## src/rtl/thread_fetch_sched.sv

```systemverilog
// Barrel fetch scheduler: one PC per hardware thread, per-cycle thread select,
// MEM-stage redirects, sticky malformed-redirect flag. Option: THREAD_SKIP_EN.
module thread_fetch_sched #(
  parameter int NUM_THREADS     = 4,
  parameter int PC_WIDTH        = 32,
  parameter int PC_STEP         = 4,
  parameter int RESET_PC_STRIDE = 4,
  parameter int TID_W           = $clog2(NUM_THREADS)
) (
  input  logic                   clk,
  input  logic                   reset_n,
  input  logic                   pc_en,
  input  logic [NUM_THREADS-1:0] thread_active,
  input  logic                   redirect_valid,
  input  logic [NUM_THREADS-1:0] redirect_thread,
  input  logic [PC_WIDTH-1:0]    redirect_pc,
  output logic                   fetch_valid,
  output logic [PC_WIDTH-1:0]    fetch_pc,
  output logic [NUM_THREADS-1:0] fetch_thread,
  output logic [TID_W-1:0]       fetch_tid,
  output logic                   redirect_err
);

  typedef logic [TID_W-1:0] tid_t;

  logic [PC_WIDTH-1:0] pc_q [NUM_THREADS];
  tid_t                cur_q;
  tid_t                cur_nxt;
  logic                err_q;
  logic                rt_one_hot;
  logic                rd_ok;
  logic                rd_bad;

  function automatic tid_t wrap_inc(input tid_t t);
    return (t == tid_t'(NUM_THREADS - 1)) ? '0 : t + tid_t'(1);
  endfunction

  // A redirect is well-formed only with exactly one target bit set.
  always_comb begin
    rt_one_hot = (redirect_thread != '0) &&
                 ((redirect_thread &
                   (redirect_thread - NUM_THREADS'(1))) == '0);
    rd_ok      = redirect_valid & rt_one_hot;
    rd_bad     = redirect_valid & ~rt_one_hot;
  end

`ifdef THREAD_SKIP_EN
  // Next slot goes to the first active thread after cur, cyclically;
  // with nothing active the pointer holds.
  always_comb begin
    tid_t idx;
    logic found;
    cur_nxt = cur_q;
    idx     = cur_q;
    found   = 1'b0;
    for (int j = 0; j < NUM_THREADS; j++) begin
      idx = wrap_inc(idx);
      if (!found && thread_active[idx]) begin
        cur_nxt = idx;
        found   = 1'b1;
      end
    end
  end
`else
  // Strict rotation keeps every thread on a fixed N-cycle cadence.
  always_comb begin
    cur_nxt = wrap_inc(cur_q);
  end
`endif

  // Slot outputs: everything registered except the fetch qualifier.
  always_comb begin
    fetch_valid  = pc_en & thread_active[cur_q];
    fetch_pc     = pc_q[cur_q];
    fetch_tid    = cur_q;
    fetch_thread = NUM_THREADS'(1) << cur_q;
    redirect_err = err_q;
  end

  // PC file: redirect overrides the sequential step on the same thread.
  always_ff @(posedge clk or negedge reset_n) begin
    if (!reset_n) begin
      for (int i = 0; i < NUM_THREADS; i++) begin
        pc_q[i] <= PC_WIDTH'(i * RESET_PC_STRIDE);
      end
    end else begin
      for (int i = 0; i < NUM_THREADS; i++) begin
        if (rd_ok && redirect_thread[i]) begin
          pc_q[i] <= redirect_pc;
        end else if (fetch_valid && cur_q == tid_t'(i)) begin
          pc_q[i] <= pc_q[i] + PC_WIDTH'(PC_STEP);
        end
      end
    end
  end

  // Thread pointer and sticky error flag.
  always_ff @(posedge clk or negedge reset_n) begin
    if (!reset_n) begin
      cur_q <= '0;
      err_q <= 1'b0;
    end else begin
      if (pc_en) begin
        cur_q <= cur_nxt;
      end
      if (rd_bad) begin
        err_q <= 1'b1;
      end
    end
  end

endmodule

```

## config.mk

```make
export PLATFORM = ihp-sg13g2
export DESIGN_NAME = thread_fetch_sched
export DESIGN_NICKNAME = d
export VERILOG_FILES = /design/src/rtl/thread_fetch_sched.sv
export SDC_FILE = /design/constraint.sdc
export NUM_CORES = 1
export LEC_CHECK = 0
export CAP_MARGIN = 20
export CORE_MARGIN = 20
export CORE_UTILIZATION = 35
export CTS_BUF_LIST = sg13g2_buf_2
export CTS_CLUSTER_DIAMETER = 100
export DETAILED_ROUTE_END_ITERATION = 12
export DONT_BUFFER_PORTS = 1
export GPL_TIMING_DRIVEN = 1
export SYNTH_ARGS = -nofsm -noshare
export SYNTH_HDL_FRONTEND = slang
export SYNTH_SLANG_ARGS = --single-unit
```

## constraint.sdc

```tcl
create_clock -name clk -period 1.39 [get_ports clk]
set_input_delay 0.2085 -clock clk [delete_from_list [all_inputs] [get_ports clk]]
set_output_delay 0.2085 -clock clk [all_outputs]
set_load 0.01 [all_outputs]
```

Word-level counts from Yosys, hierarchy flattened
Cells that the tools add are included.

word-level totals
  register bits = 131
  bits in latches = 0
  memory bits (writable) = 0
  ROM bits = 0
  word-level logic and storage cells = 54
  memories = 0

cells by class
  $add $sub $neg = 6
  multipliers = 0
  divide/modulo/power cells = 0
  magnitude comparators = 2
  equality and inequality tests = 3
  shift-type cells = 1
  mux-type cells = 14
  bitwise logic cells = 6
  reductions and logical operators = 16

operators by type and width
  operator                                              count
  two-way mux 32 bit                                    10
  adder 32 x 3 -> 32 bit (second input constant)        4
  binary-select mux 32 bit (select 2 bit)               1
  logical AND 1 bit                                     9
  nonzero test 2 bit                                    4
  AND 4 bit                                             1
  equality test 2 bit (second input constant)           2
  logical NOT 4 bit                                     1
  nonzero test 4 bit                                    1
  << shifter 1 x 2 -> 4 bit (first input constant)      1
  subtractor 4 x 1 -> 4 bit (second input constant)     1
  AND 1 bit                                             3
  >= comparator 3 bit (second input constant)           1
  < comparator 2 x 3 -> 1 bit (second input constant)   1
  inverter 2 -> 3 bit                                   1
  adder 2 x 1 -> 2 bit (second input constant)          1
  binary-select mux 1 bit (select 2 bit)                1
  equality test 2 x 1 -> 1 bit (second input constant)  1
  logical NOT 2 bit                                     1
  two-way mux 2 bit                                     1
  two-way mux 1 bit                                     1
  inverter 1 bit                                        1

Depth between registers and ports, before layout
Gate-level depths: netlist of run 1.

  depth after elaboration = 7
  depth in mapped cells = 9
  depth with buffers taken out = 5

Worst setup path after synthesis of run 1
OpenSTA, ideal clock, no wires.

  path type = input -> register
  start point = input pc_en
  end point = register pc_q[26] (netlist bit)
  data arrival time = 1.177 ns
  required time = 1.262 ns
  slack = 0.085 ns
  stages on the path = 9
  buffers on the path = 4
  cell sequence = buf_4 nand4_1 buf_4 nor4_1 buf_2 buf_8 nand4_1 xor2_1 o21ai_1

on the way
  word-level cells in the longest chain between the ends = 3

RTL lines
  element                         line  source
  start: declaration              12    input logic pc_en,
  AND 1 bit                       73    fetch_valid = pc_en & thread_active[cur_q];
  logical AND 1 bit               90    end else if (fetch_valid && cur_q == tid_t'(i)) begin
  nonzero test 2 bit (no line)    -
  end signal: indexed assignment  84    pc_q[i] <= PC_WIDTH'(i * RESET_PC_STRIDE);
  end signal: indexed assignment  89    pc_q[i] <= redirect_pc;
  end signal: indexed assignment  91    pc_q[i] <= pc_q[i] + PC_WIDTH'(PC_STEP);
  end: declaration                26    logic [PC_WIDTH-1:0] pc_q [NUM_THREADS];

Every way passes these cells.
A chain may end at the register's enable or synchronous reset.

Worst setup path after layout of run 1
  start point = register cur_q[1], in the netlist fetch_tid[1]
  end point = register pc_q[11] (netlist bit)

on the way
  word-level cells in the longest chain between the ends = 5

RTL lines
  element                                  line  source
  start: declaration                       27    tid_t cur_q;
  start signal: assignment                 104   cur_q <= cur_nxt;
  binary-select mux 1 bit (select 2 bit)   73
  two-way mux 1 bit (implied by the code)  73
  AND 1 bit                                73
  logical AND 1 bit *                      90
  nonzero test 2 bit (no line) *           -

Mark *: on every way between the ends. The rest lies on a longest branch, timed or not. The select of a mux whose other input is x is not followed.

==> results of run 1 <==
==> report_power, final <==
part           internal, mW  switching, mW
Sequential             6.38          0.616
Clock                 0.699           1.00
Combinational          2.84           2.17
Total                  9.92           3.79
==> worst max-delay path by stage <==
stage / endpoint / startpoint / cells past startpoint
final: pc_q[11] / fetch_tid[1] / 9
after global routing: pc_q[11] / fetch_tid[1] / 9
after CTS: fetch_pc[15] / fetch_tid[0] / 4
after detailed placement: pc_q[21] / pc_en / 8
after global placement: pc_q[9] / pc_en / 8
after floorplan: pc_q[26] / pc_en / 9
==> flip-flops by register name, summed over array words and instances, names as in the netlist <==
name,flops
redirect_err,1
pc_q,128
fetch_tid,2
==> cells by family after synthesis <==
family                    after synthesis  synth area share (%)
buffers and inverters                 120                  6.66
muxes                                  48                  9.95
DFF                                   131                  42.3
xor gates and xnor gates              117                  11.2
and+or+nand+nor                       374                  22.7
AOI/OAI and AO/OA                     120                  7.20
==> metrics by stage <==
step	std cells	instance area, sq um	hold slack (ps)
global placement	973	15700	289
detailed placement	973	15700	290
floorplan	910	15200	281
CTS	1078	17400	12.9
global route	1110	18500	9.54
finish	1110	18500	-12.6
==> layer usage <==
metal	GRT usage, %	wire length [microns]	share of wire, %
Metal2	18.4	18900	51
Metal3	12.5	17100	46
Metal4	0.0710	1110	3.0
Metal5	0	0	0
==> cell usage after synthesis (2+ instances only) <==
library cell and number:
mux2_1 16, buf_2 16, and3_1 10, nor3_1 18, buf_4 8, or3_1 3
and2_1 17, dfrbpq_1 131, nor2_1 45, nand2_1 116, buf_1 65, xor2_1 52
a21oi_1 36, nand3_1 39, and4_1 11, nor3_2 2, nand2b_1 6, buf_8 6
or2_1 3, mux4_1 32, nand4_1 44, nor4_1 43, nor4_2 2, or4_1 4
xnor2_1 65, o21ai_1 83, nor2b_1 7, inv_1 25
==> layout make-up <==
class | instances | area, sq um
fillers | 2510 | 23900
multi-input cells | 659 | 8180
flip-flops and latches | 131 | 6430
repair buffers | 243 | 3300
clock buffers | 49 | 445
inverters | 25 | 136
clock inverters | 3 | 16.3
==> timing repair <==
item                                    CTS  global route
endpoints found under the setup margin   66           110
pin swaps                                 9            44
gates resized for setup                  65            82
setup buffers                            16            29
hold buffers                             37             6
cloned                                    0             0
hold endpoints to repair                130            22
==> impl_results.md, run 1 <==
- Post-synth top area cell: dfrbpq_1
- CP Buf/Inv Count: 4
- CP top delay family: simple AND/OR/NAND/NOR gates
- Commonest cells after routing, fill and taps aside: 126 x dfrbpq_1, 125 x buf_1, 116 x nand2_1
- DRC Markers: 0
- Slew @ Worst Pin: approximately 580 ps
- CTS Buf Count: a little under 50
- Yosys cell types: 33
- Clock skew: between 15 and 20 ps
- Worst-path fanout max: 7
- Remaining Overflow, GRT: 0
- CP max stage cell: nor4_2
- Pwr dens: about 740 nW/um^2
- Skew-Pair Late Insertion Delay: 450 ps
- Core Region: 42400 sq um
- Final period utilization: 105%
- DP HPWL: between 20000 and 30000 microns
- Ranking of synthesized cells by area: dfrbpq_1 42%, mux4_1 8.0%, xnor2_1 6.2%, nand2_1 5.5%, xor2_1 5.0%
- Initial antenna violation count: 0
- Gp weighted congestion: roughly 0.5
- Commonest non-fill, non-tap cell in the layout: dfrbpq_1
- Vias/cell: about 6.6
- Initial Utilization: between 30% and 40%
- CP arrival: ~1800 ps
- Post-layout minimum cycle time: 1450 ps
- Global Route Usage Sum: about 7.6%
- CTS sink count: 131
- Startpoint types: flop
- Die area: about 62000 sq um
- Std cell rows: 54
- Final #Nets: 1153
- Worst reg-to-reg path cell count: 9
- Max incr delay on CP: 210 ps
- Final hold slack: -12.6 ps
- Routed wire length per instance: between 30 and 40 microns
- Slew Viols, Final: 0
- IO Port Bufs: 0
- RR Startpoint: fetch_tid[1]
- Critical Path RT: 1710 ps
- Prevailing post-synth register cell: dfrbpq_1
- Initial DRT Pass Iterations: 4
- Hold Crit Class: primary input to asynchronous set/reset pin
- Largest net degree at the start of global routing: 132
- Die Y-Extent: 248 microns
- Setup-failing EPs final: 38
- Htree depth: 5
- CP Cell Sequence: buf_1, nand4_1, buf_4, nor4_2, buf_8, buf_1, nand4_1, xor2_1, o21ai_1
- Placement Setup Slack: -112 ps
- Vias in the first global route: 7317
- Yosys reg bits: about 130
- Cells after synthesis: 910
- Tapcells: 0
- Violated checks: hold timing, fanout limit, setup timing
- Post-Route WL: 37100 microns
- Fmax: about 700 MHz
- Clock buffer depth: 3
- I/O pins: 84
- CP Class: flop to flop
- Clock root buffer: buf_2
- Mapped Area: approximately 15000 sq um
- Final cell utilization of the core: 43.6%
- DRT iter0 DRCs: 480
- RSZ-0062 raised after global routing: true
- Synth warn: 1
- R2R setup slack: -60 ps
- Setup TNS: -797 ps
- Synth top area share: about 42%
- CTS tree: done
- Max-fanout violation count: 6
- Antenna violation net count after detailed routing: 0
- Max Cap Violations: 0
- Worst-path clk slew: ~60 ps
- Peak supply drop: about 24 mV
- Slew HR: about three quarters
- Die extent in x: 248 microns
- Avg Inst Size Synth: roughly 17 sq um
- Reg2reg end: pc_q[11]
- Pwr Total: ~14 mW
- Syn-to-layout area delta: 22.0%
- Syn Nets: between 900 and 1000
- Via count: roughly 7400
- Fraction of layout cells with a size suffix above 1: between 10% and 20%
- Sequential share of the synthesized area: between 40% and 50%
- First-pass GRT wire length: roughly 53000 microns
- Ant. Diodes: 0
- Worst setup EP type: flop
- Status: finished, violations left
- Final hold vios: 10
- Pleak: roughly 1600 nW
- Final setup margin: -64.6 ps
Note: power is estimated with default switching activity, not from simulation.
==> run 2: changes to the inputs <==
BUFFER_PORTS_ARGS = -buffer_cell sg13g2_buf_4   (was default)
DONT_BUFFER_PORTS = default   (was 1)
==> run 2 against run 1 <==
  * The flow finishes with violations (fanout limit, setup timing)
  * Sequential share of layout area fell by 2.4 points
  * Power rose by 5.8%
  * Register-to-register slack worse by 30 ps
  * Cell area rose by 7.2%
  * Die area stayed put
  * Flip-flop and latch count stayed put
  * Worst hold slack gained 89 ps
  * Core utilization increased by 3.2 points
  * Non-clock buffer count is 104 higher
  * Clock skew grew 23 ps
  * Wire length grew 2.1%
  * Count of clock-buffer cells in the layout stayed put
  * Critical endpoint is now pc_q[30]
==> impl_results.md, run 2 (same netlist as run 1, synthesis figures left out) <==
- Htree depth: 5
- Skew-Pair Late Insertion Delay: between 400 and 500 ps
- Die area: 61600 sq um
- DP HPWL: between 20000 and 30000 microns
- Hold Crit Class: primary input to flop
- Final setup margin: -99.3 ps
- IO Port Bufs: 83
- DRT iter0 DRCs: around 410
- Startpoint types: flop
- First-pass GRT wire length: about 56000 microns
- Final period utilization: 107%
- Critical Path RT: roughly 1700 ps
- CP arrival: between 1500 and 2000 ps
- Placed Area: about 17000 sq um
- Sw Share: between 20% and 30%
- Die Y-Extent: between 200 and 250 microns
- Max reg flops: ~130
- CTS Buf Count: 49
- Pwr Total: between 10 and 15 mW
- Clock buffer depth: 3
- Remaining Overflow, GRT: 0
- Slew Viols, Final: 0
- Syn-to-layout area delta: 30.8%
- Core Region: between 40000 and 50000 sq um
- Initial antenna violation count: 1
- Finished Cell Area: between 15000 and 20000 sq um
- Clock root buffer: buf_2
- Final hold vios: 0
- Die extent in x: approximately 250 microns
- Post-layout minimum cycle time: ~1500 ps
- Max-fanout violation count: 1
- Worst setup EP type: flop
- RSZ-0062 raised after global routing: true
- Largest net degree at the start of global routing: 17
- Comb power frac: ~40%
- Pint: 10.5 mW
- Global Route Usage Sum: 8.01%
- Commonest non-fill, non-tap cell in the layout: buf_1
- Most flops, register: pc_q
- CP Class: flop to flop
- Fraction of layout cells with a size suffix above 1: between 20% and 30%
- Worst-path clk slew: about 60 ps
- Pwr dens: around 730 nW/um^2
- Flop pwr share: 48.1%
- Status: finished, violations left
- Peak supply drop: between 10 and 15 mV
- Fmax: about 670 MHz
- CTS sink count: roughly 130
- Worst-path fanout max: 7
- Routed wire length per instance: between 30 and 40 microns
- Share of power burned in the clock network: 11.7%
- Initial DRT Pass Iterations: 5
- Placed insts: between 1000 and 1500
- Ant. Diodes: 0
- Std cell rows: 54
- Max Cap Violations: 0
- Gp weighted congestion: 0.513
- Final #Nets: 1257
- Antenna violation net count after detailed routing: 0
- Placement Setup Slack: -136 ps
- Violated checks: fanout limit, setup timing
- Initial Utilization: around 36%
- Switching power: 3.97 mW
- I/O pins: 84
- DRC Markers: 0
- Vias/cell: about 6.4
- Fin cells: around 1200
- Setup-failing EPs final: 61
- Slew HR: approximately 87%
- Pleak: about 1500 nW
- Tapcells: 0
- Setup TNS: -2340 ps
- Clock skew: 40.7 ps
- Slew @ Worst Pin: ~340 ps
- Commonest cells after routing, fill and taps aside: 144 x buf_1, 128 x dfrbpq_1, 114 x nand2_1
- Vias in the first global route: around 8000
- CTS tree: done
- Via count: roughly 7800
- Post-Route WL: between 30000 and 40000 microns
[run 2: cell types whose count changed in the layout (fill, tap and decap cells not counted), sizes merged]
cell and change:
buf +108, dlygate4sd3 -4
[run 2: power by group through the flow]
| stage | Sequential, mW | Combinational (mW) | Clock [mW] |
|---|---|---|---|
| after floorplan | 6.87 | 2.96 | 0 |
| after global placement | 7.01 | 4.80 | 0 |
| after detailed placement | 7.02 | 4.84 | 0 |
| after CTS | 6.97 | 5.61 | 1.68 |
| after global routing | 7.06 | 6.24 | 1.88 |
| final | 6.98 | 5.83 | 1.70 |
[run 2: worst paths after layout]
kind / start / endpoint / slack (ps) / cells past startpoint
worst max-delay path: fetch_tid[0] / pc_q[30] / -100 / 11
worst min-delay path: redirect_thread[3] / pc_q[0] / 80 / 3
worst max register to register: fetch_tid[0] / pc_q[30] / -100 / 11
worst min register to register: redirect_err / redirect_err / 320 / 2
max in group asynchronous: reset_n / pc_q[4] / 530 / 4
min in group asynchronous: reset_n / pc_q[78] / 380 / 2
[run 2: timing repair]
| item | in CTS | in global routing |
|---|---|---|
| pin swaps | 5 | 28 |
| gates resized for setup | 61 | 71 |
| endpoints found under the setup margin | 59 | 131 |
| hold buffers | 35 | 1 |
| setup buffers | 11 | 14 |
| cloned | 0 | 0 |
| hold endpoints to repair | 131 | 1 |
[run 2: worst max-delay path: stages (launching register included)]
cell	delay (ps)
dfrbpq_2	220
buf_1	80
buf_2	70
nand4_1	80
buf_4	110
buf_2	80
buf_8	70
or4_1	200
buf_8	110
nor4_2	150
xnor2_1	130
a21oi_1	80
[run 2: layer usage]
layer / wire, microns / track usage, % / vias up
Metal1: - / - / 3932
Metal2: 19100 / 19.0 / 3609
Metal3: 17300 / 13.5 / 207
Metal4: 1410 / 0.135 / 8
Metal5: 78 / 0 / -
[run 2: layout make-up]
| class | instances | area [sq um] |
|---|---|---|
| Fill cell | 2500 | 22600 |
| Multi-Input combinational cell | 659 | 8250 |
| Clock buffer | 49 | 445 |
| Clock inverter | 3 | 16.3 |
| Timing Repair Buffer | 347 | 4580 |
| Sequential cell | 131 | 6420 |
| Inverter | 25 | 136 |
[run 2: metrics by stage]
| stage | util [%] | hold slack [ps] |
|---|---|---|
| finish | 46.8 | 76.1 |
| global route | 46.8 | 15.6 |
| CTS | 45.0 | 20.0 |
| detailed placement | 41.0 | 288 |
| global placement | 41.0 | 275 |
| floorplan | - | 281 |
==> run 3: changes to the inputs <==
ABC_AREA = 1   (was default)
SLEW_MARGIN = 20   (was default)
==> run 3 against run 2 <==
  * The flow still finishes with violations (fanout limit, setup timing)
  * Global-route usage up 0.56 points
  * Core utilization up 6.4 points
  * Clock power up 3%
  * Synthesized cell count up 5.3%
  * Register-to-register slack worse by 820 ps
  * Largest power group is now combinational logic
==> impl_results.md, run 3 <==
- Pwr Total: around 18 mW
- Startpoint types: flop
- Skew-Pair Late Insertion Delay: roughly 450 ps
- CP max stage cell: dfrbpq_2
- Yosys cell types: 29
- Slew HR: between 90% and 100%
- Vias in the first global route: 8645
- IO Port Bufs: 83
- Cells after synthesis: between 900 and 1000
- Antenna violation net count after detailed routing: 0
- Fmax: approximately 430 MHz
- Routed wire length per instance: about 27 microns
- Pwr dens: ~860 nW/um^2
- Violated checks: fanout limit, setup timing
- Slew @ Worst Pin: approximately 250 ps
- Max incr delay on CP: about 200 ps
- Die area: roughly 58000 sq um
- CP most frequent cell: nor2_2
- Std cell rows: 52
- Final #Nets: between 1000 and 1500
- Top-count cell post-synth: a22oi_1
- Placement Setup Slack: -996 ps
- Tapcells: 0
- Max reg flops: around 130
- Pleak: approximately 1300 nW
- Mapped Area: roughly 14000 sq um
- Slew Viols, Final: 0
- Max Cap Violations: 0
- CP Cell Sequence: nor2_2, nand2_2, nor2_2, nand2_2, nor2_2, nand2_2, nor2_2, nand2_2, nor2_2, nand2_2, nor2_2, nand4_1, buf_4, nor3_2, nand4_1, buf_2, nor3_2, nand3_1, buf_4, nor3_2, buf_1, nor2_1, o21ai_1
- Gp weighted congestion: a little under 0.5
- Final hold vios: 0
- Fraction of layout cells with a size suffix above 1: 27.9%
- Global Route Usage Sum: 8.57%
- RSZ-0062 raised after global routing: true
- DRT iter0 DRCs: 439
- Commonest non-fill, non-tap cell in the layout: buf_1
- Hold Crit Class: primary input to flop
- CP Class: flop to flop
- Die extent in x: about 240 microns
- CP Buf/Inv Count: 4
- Sequential share of the synthesized area: a little under half
- Setup-failing EPs final: 151
- Worst setup EP type: flop
- DP HPWL: about 29000 microns
- Initial Utilization: between 30% and 40%
- Ranking of synthesized cells by area: dfrbpq_1 46%, a22oi_1 13%, o21ai_1 7.7%, nand2_1 6.4%, xnor2_1 3.9%
- Clock buffer depth: 3
- Initial DRT Pass Iterations: 4
- Remaining Overflow, GRT: 0
- Status: finished, violations left
- Via count: just under 9000
- Largest net degree at the start of global routing: 17
- Ant. Diodes: 0
- CTS tree: done
- Htree depth: 5
- Prevailing post-synth register cell: dfrbpq_1
- Syn Nets: 1002
- Worst-path clk slew: roughly 60 ps
- CTS Buf Count: a little under 50
- Most flops, register: pc_q
- Critical Path RT: around 1700 ps
- First-pass GRT wire length: slightly below 60000 microns
- Yosys reg bits: between 100 and 150
- Synth top area share: a little under half
- Core Region: ~39000 sq um
- Max-fanout violation count: 1
- Commonest cells after routing, fill and taps aside: 244 x buf_1, 164 x a22oi_1, 120 x dfrbpq_1
- Die Y-Extent: roughly 240 microns
- Filler cells: 2214
- CTS sink count: 131
- Initial antenna violation count: 1
- Vias/cell: 6.06
- Worst-path fanout max: 3
- Clock skew: about 34 ps
- Synth top cells by count: 164 x a22oi_1, 131 x dfrbpq_1, 125 x nand2_1
- Final cell utilization of the core: between 50% and 60%
- Final hold slack: roughly 100 ps
- Peak supply drop: between 20 and 25 mV
- Final setup margin: -923 ps
- Syn-to-layout area delta: 48.6%
- Clock root buffer: buf_2
- DRC Markers: 0
- Post-synth top area cell: dfrbpq_1
- I/O pins: 84
- Post-Route WL: between 30000 and 40000 microns
- CP top delay family: simple AND/OR/NAND/NOR gates
- CP arrival: between 2000 and 3000 ps
- Synth warn: 1
- Final period utilization: 166%
- Avg Inst Size Synth: between 10 and 15 sq um
- Post-layout minimum cycle time: 2310 ps
==> run 3: final cells by class <==
| class | count | area (sq um) | area share (%) |
|---|---|---|---|
| Sequential cell | 131 | 6440 | 30.8 |
| Clock inverter | 3 | 16.3 | 0.0781 |
| Multi-Input combinational cell | 677 | 6960 | 33.3 |
| Clock buffer | 52 | 472 | 2.25 |
| Timing Repair Buffer | 503 | 6540 | 31.3 |
| Inverter | 85 | 499 | 2.39 |
==> run 3: path summary, 6_finish.rpt <==
| check | end | slack (ps) | from | depth (start not counted) |
|---|---|---|---|---|
| setup / recovery | pc_q[30] | -920 | pc_q[3] | 23 |
| hold / removal | redirect_err | 100 | redirect_thread[1] | 4 |
| setup reg to reg | pc_q[30] | -920 | pc_q[3] | 23 |
| hold reg to reg | pc_q[64] | 300 | pc_q[64] | 2 |
| max in group asynchronous | pc_q[78] | 550 | reset_n | 4 |
| min in group asynchronous | pc_q[97] | 380 | reset_n | 2 |
==> run 3: where the power goes <==
group	switching (mW)	internal, mW	total, mW
logic	3.87	4.48	8.34
clock network	1.01	0.739	1.75
registers	0.725	7.15	7.87
total	5.60	12.4	18.0
==> run 3: per-stage QoR <==
stage / cell area, sq um / std cells / TNS [ps]
floorplan: 14200 / 958 / -35500
global placement: 17500 / 1265 / -30760
detailed placement: 17500 / 1265 / -36090
CTS: 20000 / 1433 / -41500
global route: 20900 / 1451 / -68100
finish: 20900 / 1451 / -46130
==> run 3: cells by family after synthesis <==
logic type,share of synthesized area (%)
simple gates,19.3
compound gates,21.8
buf+inv,6.76
flops,45.6
xor+xnor,6.50
==> run 3: timing repair <==
item,CTS,global route
endpoints found under the hold margin,92,2
setup buffers,82,45
hold buffers,34,1
pin swaps,37,74
endpoints found under the setup margin,121,156
resized for setup,133,103
==> run 3: per-layer routing <==
metal	track usage [%]	up-vias	wire length (microns)
Metal1	-	4460	-
Metal2	21.6	4013	20400
Metal3	13.5	317	16500
Metal4	0.0602	9	1740
Metal5	0	-	88
==> run 3: tightest hold or removal path, delay by kind of cell <==
family / cells / cell delay (ps)
AO/OA/AOI/OAI: 2 / 140
buffers and inverters: 1 / 80
AND/OR/NAND/NOR: 1 / 40
